`config.mk`:
```
export PLATFORM = asap7
export DESIGN_NAME = mc_array_ctrl
export DESIGN_NICKNAME = d
export VERILOG_FILES = /design/src/rtl/mc_ctrl_pkg.sv /design/src/rtl/mc_row_decoder.sv /design/src/rtl/mc_array_ctrl.sv
export SDC_FILE = /design/constraint.sdc
export NUM_CORES = 1
export LEC_CHECK = 0
export BUFFER_PORTS_ARGS = -buffer_cell BUFx2_ASAP7_75t_R
export CORE_UTILIZATION = 45
export CORNER = TC
export DETAILED_ROUTE_END_ITERATION = 12
export GPL_TIMING_DRIVEN = 0
export PLACE_DENSITY = 0.74
export RECOVER_POWER = 50
export SYNTH_ARGS = -nofsm -noshare
export SYNTH_HDL_FRONTEND = slang
export SYNTH_HIERARCHICAL = 1
export SYNTH_MINIMUM_KEEP_SIZE = 0
export SYNTH_SLANG_ARGS = --single-unit
```
`constraint.sdc`:
```
# times in ps, capacitances in fF
create_clock -name clk_i -period 270 [get_ports clk_i]
set_input_delay 67.5 -clock clk_i [delete_from_list [all_inputs] [get_ports clk_i]]
set_output_delay 67.5 -clock clk_i [all_outputs]
set_load 1 [all_outputs]
```
`src/rtl/mc_ctrl_pkg.sv`:
```
// Shared types and helpers for the memristor array controller.
// States, program command encodings and the row to word-line mapping.
package mc_ctrl_pkg;

    typedef enum logic [2:0] {
        IDLE, PROG_A, GAP, PROG_B, RD_ARM, RD_EVAL, VERIFY, RESP
    } state_t;

    // {CBL, CSL} commands seen by a selected, enabled cell
    localparam logic [1:0] CMD_M1_CLR = 2'b00;
    localparam logic [1:0] CMD_M0_SET = 2'b01;
    localparam logic [1:0] CMD_M0_CLR = 2'b10;
    localparam logic [1:0] CMD_M1_SET = 2'b11;

    // Returns {cwle, cwlo}: odd rows live on CWLE, even rows on CWLO
    function automatic logic [7:0] row_lines(input logic [2:0] row);
        logic [7:0] v;
        v = '0;
        v[{row[0], row[2:1]}] = 1'b1;
        return v;
    endfunction

    function automatic logic [1:0] prog_cmd(input logic phase_b, input logic bit_v);
        if (phase_b) return bit_v ? CMD_M1_CLR : CMD_M1_SET;
        return bit_v ? CMD_M0_SET : CMD_M0_CLR;
    endfunction

endpackage

```
`src/rtl/mc_row_decoder.sv`:
```
// Registered row decoder driving the array CWLE/CWLO word lines.
// Output is one-hot for the selected row, or all zero when disabled.
module mc_row_decoder
    import mc_ctrl_pkg::*;
(
    input  logic       clk,
    input  logic       rst,
    input  logic       en,
    input  logic [2:0] row,
    output logic [3:0] cwle,
    output logic [3:0] cwlo
);

    always_ff @(posedge clk) begin
        if (rst) begin
            cwle <= '0;
            cwlo <= '0;
        end else begin
            {cwle, cwlo} <= en ? row_lines(row) : 8'h00;
        end
    end

endmodule

```
`src/rtl/mc_array_ctrl.sv`:
```
// Program/read sequencer for the 8x8 memristor array macro.
// Define MC_CTRL_VERIFY_EN to add post-program verify with retry.
module mc_array_ctrl
    import mc_ctrl_pkg::*;
#(
    parameter int PROG_CYCLES = 4,
    parameter int MAX_RETRY   = 2
) (
    input  logic       clk_i,
    input  logic       rst_i,
    input  logic       req_valid_i,
    output logic       req_ready_o,
    input  logic       req_write_i,
    input  logic [2:0] req_row_i,
    input  logic [7:0] req_wdata_i,
    input  logic [7:0] req_wmask_i,
    output logic       rsp_valid_o,
    output logic [7:0] rsp_rdata_o,
    output logic       rsp_err_o,
    output logic [3:0] mc_cwle_o,
    output logic [3:0] mc_cwlo_o,
    output logic [7:0] mc_cblen_o,
    output logic [7:0] mc_cbl_o,
    output logic [7:0] mc_csl_o,
    output logic [7:0] mc_din_o,
    output logic [7:0] mc_dinb_o,
    input  logic [7:0] mc_dout_i
);

    localparam int CW = $clog2(PROG_CYCLES + 1);
    localparam logic [CW-1:0] CNT_LOAD = CW'(PROG_CYCLES - 1);

    state_t        state, state_n, gap_tgt, gap_tgt_n;
    logic [CW-1:0] cnt, cnt_n;
    logic [2:0]    row, row_d;
    logic [7:0]    wdata, wdata_d, wmask, wmask_d, rdata;
    logic          accept, row_en;
    logic [7:0]    cblen_d, cbl_d, csl_d, din_d;
    logic [1:0]    cmd;

    if (PROG_CYCLES < 1 || MAX_RETRY < 0) begin : g_bad_cfg
    end

    assign req_ready_o = (state == IDLE);
    assign accept      = req_valid_i && req_ready_o;
    assign row_d       = accept ? req_row_i   : row;
    assign wdata_d     = accept ? req_wdata_i : wdata;
    assign wmask_d     = accept ? req_wmask_i : wmask;
    assign rsp_rdata_o = rdata;

`ifdef MC_CTRL_VERIFY_EN
    localparam int TW = (MAX_RETRY > 0) ? $clog2(MAX_RETRY + 1) : 1;
    logic [TW-1:0] tries, tries_n;
    logic          wr, err, err_n, miss;

    assign miss      = |((rdata ^ wdata) & wmask);
    assign rsp_err_o = err;

    always_ff @(posedge clk_i) begin
        if (rst_i) begin
            tries <= '0;
            err   <= 1'b0;
            wr    <= 1'b0;
        end else begin
            tries <= tries_n;
            err   <= err_n;
            if (accept) wr <= req_write_i;
        end
    end
`else
    assign rsp_err_o = 1'b0;
`endif

    always_comb begin
        state_n   = state;
        gap_tgt_n = gap_tgt;
        cnt_n     = cnt;
`ifdef MC_CTRL_VERIFY_EN
        tries_n   = tries;
        err_n     = err;
`endif
        unique case (state)
            IDLE: if (accept) begin
                state_n = req_write_i ? PROG_A : RD_ARM;
                cnt_n   = CNT_LOAD;
`ifdef MC_CTRL_VERIFY_EN
                tries_n = '0;
                err_n   = 1'b0;
`endif
            end
            PROG_A: if (cnt == '0) begin
                state_n   = GAP;
                gap_tgt_n = PROG_B;
            end else begin
                cnt_n = cnt - 1'b1;
            end
            GAP: begin
                state_n = gap_tgt;
                cnt_n   = CNT_LOAD;
            end
            PROG_B: if (cnt == '0) begin
`ifdef MC_CTRL_VERIFY_EN
                state_n   = GAP;
                gap_tgt_n = RD_ARM;
`else
                state_n   = RESP;
`endif
            end else begin
                cnt_n = cnt - 1'b1;
            end
            RD_ARM:  state_n = RD_EVAL;
`ifdef MC_CTRL_VERIFY_EN
            RD_EVAL: state_n = wr ? VERIFY : RESP;
            VERIFY: if (!miss) begin
                state_n = RESP;
            end else if (int'(tries) < MAX_RETRY) begin
                state_n   = GAP;
                gap_tgt_n = PROG_A;
                tries_n   = tries + 1'b1;
            end else begin
                state_n = RESP;
                err_n   = 1'b1;
            end
`else
            RD_EVAL: state_n = RESP;
            VERIFY:  state_n = IDLE;
`endif
            RESP:    state_n = IDLE;
            default: state_n = IDLE;
        endcase
    end

    // Array lines are decoded from the next state so they register in step with it
    always_comb begin
        row_en  = 1'b0;
        cblen_d = '0;
        cbl_d   = '0;
        csl_d   = '0;
        din_d   = '0;
        cmd     = '0;
        unique case (state_n)
            PROG_A, PROG_B: begin
                row_en  = 1'b1;
                cblen_d = wmask_d;
                for (int c = 0; c < 8; c++) begin
                    cmd      = prog_cmd(state_n == PROG_B, wdata_d[c]);
                    cbl_d[c] = cmd[1];
                    csl_d[c] = cmd[0];
                end
            end
            RD_ARM: begin
                row_en = 1'b1;
                csl_d  = 8'hFF;
            end
            RD_EVAL: begin
                row_en = 1'b1;
                din_d  = 8'hFF;
            end
            default: ;
        endcase
    end

    always_ff @(posedge clk_i) begin
        if (rst_i) begin
            state       <= IDLE;
            gap_tgt     <= PROG_B;
            cnt         <= '0;
            row         <= '0;
            wdata       <= '0;
            wmask       <= '0;
            rdata       <= '0;
            rsp_valid_o <= 1'b0;
            mc_cblen_o  <= '0;
            mc_cbl_o    <= '0;
            mc_csl_o    <= '0;
            mc_din_o    <= '0;
            mc_dinb_o   <= '0;
        end else begin
            state       <= state_n;
            gap_tgt     <= gap_tgt_n;
            cnt         <= cnt_n;
            row         <= row_d;
            wdata       <= wdata_d;
            wmask       <= wmask_d;
            rsp_valid_o <= (state_n == RESP);
            mc_cblen_o  <= cblen_d;
            mc_cbl_o    <= cbl_d;
            mc_csl_o    <= csl_d;
            mc_din_o    <= din_d;
            mc_dinb_o   <= '0;
            if (accept) begin
                rdata <= '0;
            end else if (state == RD_EVAL) begin
                rdata <= ~mc_dout_i;
            end
        end
    end

    mc_row_decoder u_row_dec (
        .clk  (clk_i),
        .rst  (rst_i),
        .en   (row_en),
        .row  (row_d),
        .cwle (mc_cwle_o),
        .cwlo (mc_cwlo_o)
    );

endmodule

```
* After elaboration in Yosys (flattened, before gate mapping)
Index checks and enable logic that the tools add are counted.
** Cells by class
- Add/subtract/negate cells :: 1
- Magnitude comparators :: 2
- Equal/unequal tests :: 14
- Mux-type cells :: 50
- Bitwise gates (word level) :: 3
- Reductions and logical operators :: 13
** Operators by type and width (count)
- two-way mux 2 bit :: 32
- two-way mux 8 bit :: 3
- == test 3 bit, second input constant :: 7
- two-way mux 3 bit :: 7
- case mux 3 bit (7 select lines) :: 1
- case mux 8 bit (2 select lines) :: 1
- OR reduction 2 bit :: 6
- == test 3 x 2 -> 1 bit, second input constant :: 3
- case mux 3 bit (3 select lines) :: 1
- inverter 8 bit :: 1
- == test 3 x 1 -> 1 bit, second input constant :: 2
- logical NOT 3 bit :: 2
- < comparator 3 x 4 -> 1 bit, second input constant :: 1
- two-way mux 1 bit :: 4
- OR reduction 4 bit :: 1
- demux 1 bit (select 3 bit) :: 1
- greater-or-equal comparator 3 x 1 -> 1 bit, second input constant :: 1
- AND reduction 3 bit :: 1
- nonzero test 3 bit :: 1
- subtractor 3 x 1 -> 3 bit, second input constant :: 1
- logical AND 1 bit :: 2
- != test 2 x 1 -> 1 bit, second input constant :: 1
- != test 2 bit, second input constant :: 1
- inverter 1 bit :: 2
** Storage, ports and cells
- Bits in registers :: 74
- Input bits :: 31
- Output and inout bits :: 59
- Word-level logic and storage cells :: 96

* Longest topological paths before layout
Gate-level depths: netlist of the first run.
- Depth in word-level cells :: 9
- Mapped depth :: 7

* Hierarchy
The synthesis of the first run kept the hierarchy.
** Modules (own cells, without submodules)
- mc_array_ctrl :: instances 1, cells an instance 286, area an instance 36.669 um^2
- mc_row_decoder :: instances 1, cells an instance 29, area an instance 3.937 um^2

* Worst setup path before layout of the first run
OpenSTA, ideal clock, no wires.
- Path type :: flip-flop to flip-flop
- Start :: reg state[2]
- End :: reg u_row_dec.cwle[2]
- Setup time :: 20.9 ps
- Arrival :: 255.2 ps
- Required time :: 249.1 ps
- Path slack :: -6.1 ps
- Stages on the path, launching flop included :: 8
- Buffers on the path :: 2
- Period minus slack after synthesis :: 276.1 ps
- Path through :: DFFHQNx1 > BUFx6f > AND4x2 > BUFx6f > AND2x4 > NOR2x1 > OAI21x1 > AND5x1
** On the way
- Cells in the longest elaborated chain, start to end :: 9
** RTL lines
- from (decl) :: RTL line mc_array_ctrl.sv:33 : state_t state, state_n, gap_tgt, gap_tgt_n;
- from (signal assigned) :: RTL line mc_array_ctrl.sv:179 : state <= state_n;
- logical NOT 3 bit :: RTL line mc_array_ctrl.sv:44, mc_array_ctrl.sv:82
- logical AND 1 bit :: RTL line mc_array_ctrl.sv:45 : assign accept = req_valid_i && req_ready_o;
- two-way mux 3 bit :: RTL line mc_array_ctrl.sv:83 : IDLE: if (accept) begin
- case mux 3 bit (7 select lines) (*) :: RTL line mc_array_ctrl.sv:82 : unique case (state)
- == test 3 x 2 -> 1 bit (tied with other cells) :: RTL line mc_array_ctrl.sv:141 : unique case (state_n)
- OR reduction 4 bit (no source line) (*)
- two-way mux 1 bit (*) :: RTL line mc_array_ctrl.sv:141
- named net row_en :: RTL line mc_array_ctrl.sv:37 : logic accept, row_en;
- inverter 1 bit (no source line) (*)
- OR reduction 2 bit (no source line) (*)
- to (signal assigned) :: RTL line mc_row_decoder.sv:19 : {cwle, cwlo} <= en ? row_lines(row) : 8'h00;
- to (decl) :: RTL line mc_row_decoder.sv:10 : output logic [3:0] cwle,
Mark *: on every way through the listed nets, which the timed path passes. The rest lies on a longest branch.
A chain may end at the register's enable or synchronous reset.

* Worst setup path after layout of the first run
- Start :: reg cnt[0]
- End :: reg mc_csl_o[1]
** On the way
- Cells in the longest elaborated chain, start to end :: 8
** RTL lines
- from (decl) :: RTL line mc_array_ctrl.sv:34 : logic [CW-1:0] cnt, cnt_n;
- from (signal assigned) :: RTL line mc_array_ctrl.sv:181 : cnt <= cnt_n;
- logical NOT 3 bit (*) :: RTL line mc_array_ctrl.sv:91, mc_array_ctrl.sv:101
- two-way mux 3 bit (on tied branches) :: RTL line mc_array_ctrl.sv:91, mc_array_ctrl.sv:101
- case mux 3 bit (7 select lines) (*) :: RTL line mc_array_ctrl.sv:82
- == test 3 x 2 -> 1 bit :: RTL line mc_array_ctrl.sv:141, mc_array_ctrl.sv:146
- two-way mux 1 bit :: RTL line mc_ctrl_pkg.sv:24 : if (phase_b) return bit_v ? CMD_M1_CLR : CMD_M1_SET;
- two-way mux 1 bit :: RTL line mc_array_ctrl.sv:141
- two-way mux 2 bit :: RTL line mc_ctrl_pkg.sv:25 : return bit_v ? CMD_M0_SET : CMD_M0_CLR;
- case mux 8 bit (2 select lines) (*) :: RTL line mc_array_ctrl.sv:141
- to (signal assigned) :: RTL line mc_array_ctrl.sv:188 : mc_csl_o <= csl_d;
- to (decl) :: RTL line mc_array_ctrl.sv:24 : output logic [7:0] mc_csl_o,
Mark *: on every way between the ends. The rest lies on a longest branch, timed or not. The select of a mux whose other input is x is not followed.

==> metrics, run 1 <==
status=complete, but fails checks; violated checks=negative setup slack; DR WL M3=306 um; fin crit share=100.8%; Worst-Skew Late Latency=63 ps; PwrDens=15870 nW/um^2; total power=0.8226 mW; first-pass GRT wire length=1.091 mm; Pre-Repair DR Iteration Count=4; CP peak stage delay=55 ps; sw frac=31.32%; port bufs=80; Post-CTS Hold Buffers=0; clk sinks=67; sequential cell area=19.54 sq um; Avg Inst Size Synth=0.1289 sq um; routed wl M4=70 um; startpoint types=flop; routed len/inst=1.365 um; n_diodes=0; Synth Instances=315; Seq/Total Area, Yosys=48.11%; gpl congestion=0.5597; layout cell share with drive strength beyond 1=47.25%; count of warnings emitted by yosys=33; max_cap viols=0; # setup viols final=13; antenna-violating nets left=0; Arrival @ worst endpoint=324 ps; core region area=86.75 sq um; Iteration-0 DRC Markers=51; clock skew=5.521 ps; die span in y=11.50 um; Hold/Removal Path Class=input port to flop; Layout Nets=462; CTS max path bufs=2; Tightest Pin Transition=57.20 ps; Worst EP required=322 ps; combinational power share=34.1%; unrepaired setup endpoints after global routing=yes; Seq pwr share=44.2%; Clock Power Share=21.8%; GRT Total Usage=6.363%; Reg clk slew, reported paths=35 ps; Root Buffer Master=BUFx2; Rel. slew slack=82.13%; drt total wl=688 um; DR vias=2712; worst vdd ir=0.004555 V; WS Path Type=flop to flop; CTS tree=done; CP Cell Sequence=BUFx2, AND3x1, OA211x2, BUFx6f, BUFx3, XNOR2x1, OA21x2; post-layout util=59.76%; number of synthesized register bits=67; pin count of the biggest net entering global routing=13; wl on M2=268 um; f_max=3675 MHz; Via density=5.381; initial core utilization=46.81%; DR top layer=M5; number of core rows=34; vias in the first global route=2547; Multi-input gate area=15.48 sq um; Layout area overhead=27.69%; Pint=0.5649 mW; Post-DP HPWL=524.3 um; Pleak=49.07 nW; Fillers=464; Hold Fails Final Rpt=0; Setup WS post-layout=-2.109 ps; most frequent cells in the layout=BUFx2, DFFHQNx1, INVx1; mapped cell area=40.61 sq um; Min Clock Period, post-route=272.1 ps; die area=132.2 sq um; CP Max Fanout=7; GR Overflow Total=0; CTS Buf Count=9; critical path's slowest cell=DFFHQNx1; CP endpoint kind=flop; Post-route DRC=0; CTS H-tree lvls=3; # IOs=90; synth unique cells=29; Die X=11.50 um; sw power=0.2576 mW; Final Max Tran Viols=0; commonest non-fill, non-tap cell in the layout=BUFx2
## timing repair
item | CTS | global route
endpoints found under the setup margin | 8 | 15
gates resized for setup | 5 | 0
setup buffers | 7 | 10
pin swaps | 5 | 12
## path summary, 6_finish.rpt
kind                                          start                      endpoint  slack, ps  cells past startpoint
worst min register to register  wmask[3]$_SDFF_PP0_           wmask[3]$_SDFF_PP0_         65                      2
worst max-delay path            cnt[0]$_SDFFE_PP0P_        mc_csl_o[1]$_SDFF_PP0_         -2                      7
worst min-delay path                          rst_i  u_row_dec/cwlo[0]$_SDFF_PP0_         36                      3
worst max register to register  cnt[0]$_SDFFE_PP0P_        mc_csl_o[1]$_SDFF_PP0_         -2                      7
## cell usage after synthesis
master    number  share of area, %
OA21x2        26               6.5
OR3x1         12               2.6
DFFHQNx1      67                48
BUFx3          5               1.1
AND5x1         6               1.7
XNOR2x1        8               3.4
INVx3          2              0.36
AO221x1        2              0.72
AO21x1         3              0.65
AND2x2        13               2.8
AND4x2         3              0.86
BUFx6f         4               1.4
NOR2x1        24               5.2
AND4x1         1              0.25
BUFx5          1              0.29
BUFx2         19               3.4
INVx1         62               6.7
BUFx4f         2              0.57
OA211x2       11               3.2
AOI21x1        1              0.29
OR2x2          1              0.22
NAND3x1        1              0.39
OAI21x1        2              0.57
OR4x1          1              0.25
AND2x4         2              0.72
NAND2x1       28               6.0
AO21x2         2              0.50
AND3x1         5               1.1
TIELOx1        1              0.11
## power groups by stage
stage	clock [mW]	combinational (mW)	sequential, mW
floorplan	0	0.202	0.376
global placement	0	0.254	0.377
detailed placement	0	0.256	0.377
CTS	0.181	0.268	0.364
global route	0.190	0.295	0.365
finish	0.179	0.280	0.363
## cells by family (layout without fill, tap and decap cells)
kind of cell | count (synthesis) | after routing | synth area share (%)
flops | 67 | 67 | 48.11
simple gates | 97 | 97 | 22.08
other cells | 1 | 9 | 0.1077
compound gates | 47 | 47 | 12.42
xor+xnor | 8 | 8 | 3.447
buf+inv | 95 | 208 | 13.82
## layout make-up
type	count	share of cell area [%]
inverters	64	5.512
plain buffers	31	5.456
clock inverters	4	0.7593
well taps	68	3.825
tie cells	9	0.7593
multi-input cells	152	29.87
clock buffers	12	2.025
flip-flops and latches	67	37.68
repair buffers	97	14.12
## stage by stage
| stage | hold WS, ps | TNS [ps] | instance area, sq um | setup slack [ps] | cells |
|---|---|---|---|---|---|
| 2_1_floorplan | 64.99 | -13.89 | 40.96 | -2.649 | 323 |
| 4_1_cts | 33.59 | -12.78 | 50.99 | -2.814 | 494 |
| 5_1_grt | 30.54 | -86.76 | 51.85 | -7.448 | 504 |
| 3_5_place_dp | 66.12 | -267.1 | 48.77 | -35.89 | 471 |
| 3_3_place_gp | 66.09 | -255.8 | 48.77 | -34.23 | 471 |
| 6_report | 35.97 | -12.87 | 51.85 | -2.109 | 504 |
## worst max-delay path, delay by kind of cell, from the launching register on
kind                   cells  cell delay, ps
XOR/XNOR                   1              28
AO/OA/AOI/OAI              2              59
flip-flops                 1              55
buffers and inverters      3              81
AND/OR/NAND/NOR            1              34
## flip-flops by register name, summed over array words and instances, names as in the netlist, 4 cells and up
signal,cells
mc_cbl_o,8
rsp_rdata_o,8
u_row_dec/cwle,4
mc_csl_o,8
wdata,8
mc_cblen_o,8
u_row_dec/cwlo,4
wmask,8
## routing by layer
layer | vias to the layer above | GRT usage [%]
M1 | 1174 | -
M2 | 1322 | 13.52
M3 | 164 | 11.64
M4 | 52 | 2.869
M5 | 0 | 3.524
M6 | 0 | 0
M7 | - | 0
Note: power is estimated with default switching activity, not from simulation.
==> run 2: changes to the inputs <==
--- a/config.mk
+++ b/config.mk
@@ -6,6 +6,7 @@
 export NUM_CORES = 1
 export LEC_CHECK = 0
 export BUFFER_PORTS_ARGS = -buffer_cell BUFx2_ASAP7_75t_R
+export CORE_ASPECT_RATIO = 1.5
 export CORE_UTILIZATION = 45
 export CORNER = TC
 export DETAILED_ROUTE_END_ITERATION = 12
==> run 2 against run 1 <==
The flow now finishes without violations. Sequential power hardly changed. Clock power increased by 26%. Combinational power about the same. Largest cell class unchanged. Highest routed layer unchanged.
==> metrics, run 2 (same netlist as run 1, synthesis figures left out) <==
drt total wl=713 um; critical path buffer and inverter count=3; M2 global-route usage=13.63%; pin count of the biggest net entering global routing=11; Post-DP Area=49.24 sq um; critical path's slowest cell=DFFHQNx1; Min Clock Period, post-route=265.5 ps; Arrival @ worst endpoint=198 ps; CTS Buf Count=9; gpl congestion=0.5122; Fillers=490; # IOs=90; M4 Use GR=2.616%; Pleak=50.04 nW; port bufs=80; GRT Total Usage=6.924%; vias in the first global route=2680; Post-CTS Hold Buffers=0; startpoint types=flop; GR Overflow Total=0; commonest non-fill, non-tap cell in the layout=BUFx2; initial core utilization=46.37%; first-pass GRT wire length=1.180 mm; most used routing layer in global routing=M3; CP Cell Sequence=BUFx6f, BUFx4f, AND3x1, BUFx3; PwrDens=16530 nW/um^2; DR vias=2701; CTS max path bufs=2; Non-Filler Instances=515; worst vdd ir=0.005098 V; CP endpoint kind=output port; Hold Fails Final Rpt=0; total power=0.8709 mW; Iteration-0 DRC Markers=37; design area=52.68 sq um; CTS tree=done; Tightest Pin Transition=56.69 ps; Die X=9.756 um; Setup TNS Final=0 ps; Post-DP HPWL=547.3 um; Layout area overhead=29.73%; M3 Usage GRT=14.06%; Post-route DRC=0; Hold/Removal Path Class=input port to flop; unrepaired setup endpoints after global routing=yes; # setup viols final=0; die area=133.0 sq um; Reg clk slew, reported paths=21 ps; Via density=5.245; Root Buffer Master=BUFx4; Worst-Skew Late Latency=60 ps; WS Path Type=flop to output port; layout cell share with drive strength beyond 1=46.64%; CP peak stage delay=55 ps; Pre-Repair DR Iteration Count=4; Final Max Tran Viols=0; number of core rows=42; DP Cell Count=487; n_diodes=0; Worst EP required=203 ps; Layout Nets=459; core region area=87.57 sq um; Rel. slew slack=82.29%; antenna-violating nets left=0; CTS H-tree lvls=3; Hold Slack=44.35 ps; cell family with most CP delay=buffers and inverters; clk sinks=67; status=finished, final reports clean; routed len/inst=1.384 um; fin crit share=98.34%; die span in y=13.63 um; clock skew=3.448 ps; most frequent cells in the layout=BUFx2, DFFHQNx1, INVx1; f_max=3766 MHz; max_cap viols=0; CP Max Fanout=6
run 2: through the flow:
step / worst slack (ps) / utilization [%]
after CTS: 0.6633 / 59.46
after global placement: -37.25 / 56.23
final: 4.491 / 60.16
after detailed placement: -38.39 / 56.23
after global routing: -2.923 / 60.16
after floorplan: -2.649 / -
run 2: path summary, 6_finish.rpt:
| kind | start | end | slack (ps) | cells after the start |
|---|---|---|---|---|
| min | rst_i | u_row_dec/cwlo[0]$_SDFF_PP0_ | 44 | 3 |
| max | state[2]$_SDFF_PP0_ | req_ready_o | 4 | 4 |
| max reg2reg | state[1]$_SDFF_PP0_ | u_row_dec/cwle[2]$_SDFF_PP0_ | 5 | 7 |
| min reg2reg | wmask[7]$_SDFF_PP0_ | wmask[7]$_SDFF_PP0_ | 66 | 2 |
run 2: cell type report:
class	instances	area (sq um)	share of cell area, %
repair buffers	94	7.246	13.76
inverters	64	2.858	5.425
flip-flops and latches	67	19.54	37.09
tie cells	9	0.3937	0.7473
clock buffers	14	1.866	3.543
plain buffers	31	2.843	5.397
well taps	84	2.449	4.650
multi-input cells	152	15.48	29.39
run 2: what timing repair did:
action / CTS / global route
setup buffers: 9 / 5
cloned: 0 / 0
pin swaps: 4 / 4
gates resized for setup: 5 / 5
endpoints found under the setup margin: 8 / 9
run 2: per-layer routing:
| metal | wire (um) | share of wire [%] | vias to the layer above |
|---|---|---|---|
| M1 | - | - | 1163 |
| M6 | 0 | 0 | 0 |
| M5 | 47 | 6.6 | 0 |
| M4 | 53 | 7.4 | 52 |
| M7 | 0 | 0 | - |
| M3 | 352 | 49 | 157 |
| M2 | 259 | 36 | 1329 |
run 2: worst min-delay path, cell delays in order:
cell and delay (ps):
BUFx2 21, INVx3 12, AND4x2 19
run 2: power breakdown:
group	switching (mW)	leakage [nW]	internal, mW
Sequential	0.0113	14.9	0.354
Combinational	0.135	32.7	0.145
Clock	0.0963	2.44	0.129
Total	0.243	50.0	0.628
==> run 3: changes to the inputs <==
--- a/config.mk
+++ b/config.mk
@@ -7,12 +7,12 @@
 export LEC_CHECK = 0
 export BUFFER_PORTS_ARGS = -buffer_cell BUFx2_ASAP7_75t_R
 export CORE_ASPECT_RATIO = 1.5
-export CORE_UTILIZATION = 45
+export CORE_UTILIZATION = 48
 export CORNER = TC
 export DETAILED_ROUTE_END_ITERATION = 12
-export GPL_TIMING_DRIVEN = 0
-export PLACE_DENSITY = 0.74
+export PLACE_DENSITY = 0.78
 export RECOVER_POWER = 50
+export SLEW_MARGIN = 20
 export SYNTH_ARGS = -nofsm -noshare
 export SYNTH_HDL_FRONTEND = slang
 export SYNTH_HIERARCHICAL = 1
==> run 3 against run 2 <==
Non-clock buffer count decreased by 9. Via count fell by 1.9%. Critical path type is now flop to flop. First-iteration DRC count up 76%. Combinational power down 1%. Global-route usage grew 0.10 points. Core utilization rose by 3.1 points. Power increased by 2.7%. Clock skew increased by 0.41 ps. Final cell count decreased by 1.7%.
==> metrics, run 3 (same netlist as run 1, synthesis figures left out) <==
layout cell share with drive strength beyond 1=45.75%; clk sinks=67; CTS max path bufs=2; Post-DP HPWL=551.8 um; sw power=0.2484 mW; # setup viols final=0; Iteration-0 DRC Markers=65; port bufs=80; Pint=0.6458 mW; die span in y=13.26 um; initial core utilization=49.22%; die area=126.1 sq um; CP Max Fanout=7; CTS tree=done; total power=0.8943 mW; Hold Slack=42.59 ps; Worst EP required=318 ps; pin count of the biggest net entering global routing=18; routed len/inst=1.356 um; unrepaired setup endpoints after global routing=yes; core region area=82.49 sq um; worst vdd ir=0.004318 V; Layout Nets=450; # IOs=90; critical path buffer and inverter count=3; CP endpoint kind=flop; design area=52.20 sq um; Clock Power Share=28.1%; Min Clock Period, post-route=262.0 ps; clock skew=3.855 ps; Arrival @ worst endpoint=310 ps; Post-DP Area=49.66 sq um; vias in the first global route=2679; number of core rows=41; Hold/Removal Path Class=input port to flop; Reg clk slew, reported paths=23 ps; antenna-violating nets left=0; Worst-Skew Late Latency=61 ps; drt total wl=686 um; Layout area overhead=28.55%; PwrDens=17130 nW/um^2; Setup TNS Final=0 ps; cell family with most CP delay=simple AND/OR/NAND/NOR gates; critical path's slowest cell=DFFHQNx1; Pleak=48.65 nW; gpl congestion=0.4969; startpoint types=flop; f_max=3816 MHz; sw frac=27.78%; Pre-Repair DR Iteration Count=2; Non-Filler Instances=506; Rel. slew slack=76.07%; Post-route DRC=0; most frequent cells in the layout=BUFx2, DFFHQNx1, INVx1; Hold Fails Final Rpt=0; CP peak stage delay=58 ps; commonest non-fill, non-tap cell in the layout=BUFx2; fin crit share=97.05%; Seq pwr share=41.0%; Root Buffer Master=BUFx4; DP Cell Count=489; WS Path Type=flop to flop; GRT Total Usage=7.029%; combinational power share=30.9%; DR vias=2651; first-pass GRT wire length=1.121 mm; n_diodes=0; Fillers=444; CTS Buf Count=9; CTS H-tree lvls=3; Via density=5.239; status=finished, final reports clean; max_cap viols=0; CP Cell Sequence=BUFx3, AND4x2, BUFx6f, NOR2x1, AO21x2, INVx1, AND5x1; Final Max Tran Viols=0; GR Overflow Total=0; Die X=9.509 um; Tightest Pin Transition=76.59 ps
==> run 3: per-stage QoR <==
stage / utilization [%] / setup slack (ps)
2_1_floorplan: - / -2.649
3_3_place_gp: 60.20 / 0.3172
3_5_place_dp: 60.20 / 0.01432
4_1_cts: 62.96 / 3.207
5_1_grt: 63.27 / -0.1465
6_report: 63.27 / 7.974
==> run 3: worst paths after layout <==
path	from	end	slack, ps	cells past startpoint
worst min register to register	wmask[2]$_SDFF_PP0_	wmask[2]$_SDFF_PP0_	67	2
worst max register to register	state[2]$_SDFF_PP0_	u_row_dec/cwlo[3]$_SDFF_PP0_	8	7
worst max-delay path	state[2]$_SDFF_PP0_	u_row_dec/cwlo[3]$_SDFF_PP0_	8	7
worst min-delay path	mc_dout_i[3]	rsp_rdata_o[3]$_SDFFE_PP0P_	43	3
==> run 3: layer usage <==
layer	wire, um	part of all wire (%)	global-route usage [%]	up-vias
M1	-	-	-	1147
M2	218	32	12.76	1305
M3	341	50	14.25	141
M4	70	10	3.537	58
M5	54	7.9	4.093	0
M6	0	0	0	0
M7	0	0	0	-
==> run 3: power groups by stage <==
stage | clock network, mW | logic (mW) | registers [mW]
finish | 0.251 | 0.277 | 0.366
global route | 0.265 | 0.291 | 0.368
CTS | 0.255 | 0.273 | 0.366
detailed placement | 0 | 0.271 | 0.379
global placement | 0 | 0.268 | 0.379
floorplan | 0 | 0.202 | 0.376
==> run 3: timing repair <==
item,CTS,global route
gates cloned,0,0
hold buffers,0,0
setup buffers,1,0
setup endpoints to repair,1,11
pin swaps,0,0
gates resized for setup,0,5
==> run 3: cell type report <==
class	instances	area [sq um]	share of cell area (%)
flip-flops and latches	67	19.54	37.43
multi-input cells	152	15.48	29.66
repair buffers	116	9.346	17.91
inverters	64	2.858	5.475
well taps	82	2.391	4.581
clock buffers	15	2.114	4.050
tie cells	9	0.3937	0.7542
clock inverters	1	0.07290	0.1397
==> run 3: worst register-to-register path: stages, from the launching register on <==
cell,delay [ps]
DFFHQNx1,58
BUFx3,24
AND4x2,44
BUFx6f,25
NOR2x1,12
AO21x2,32
INVx1,14
AND5x1,42
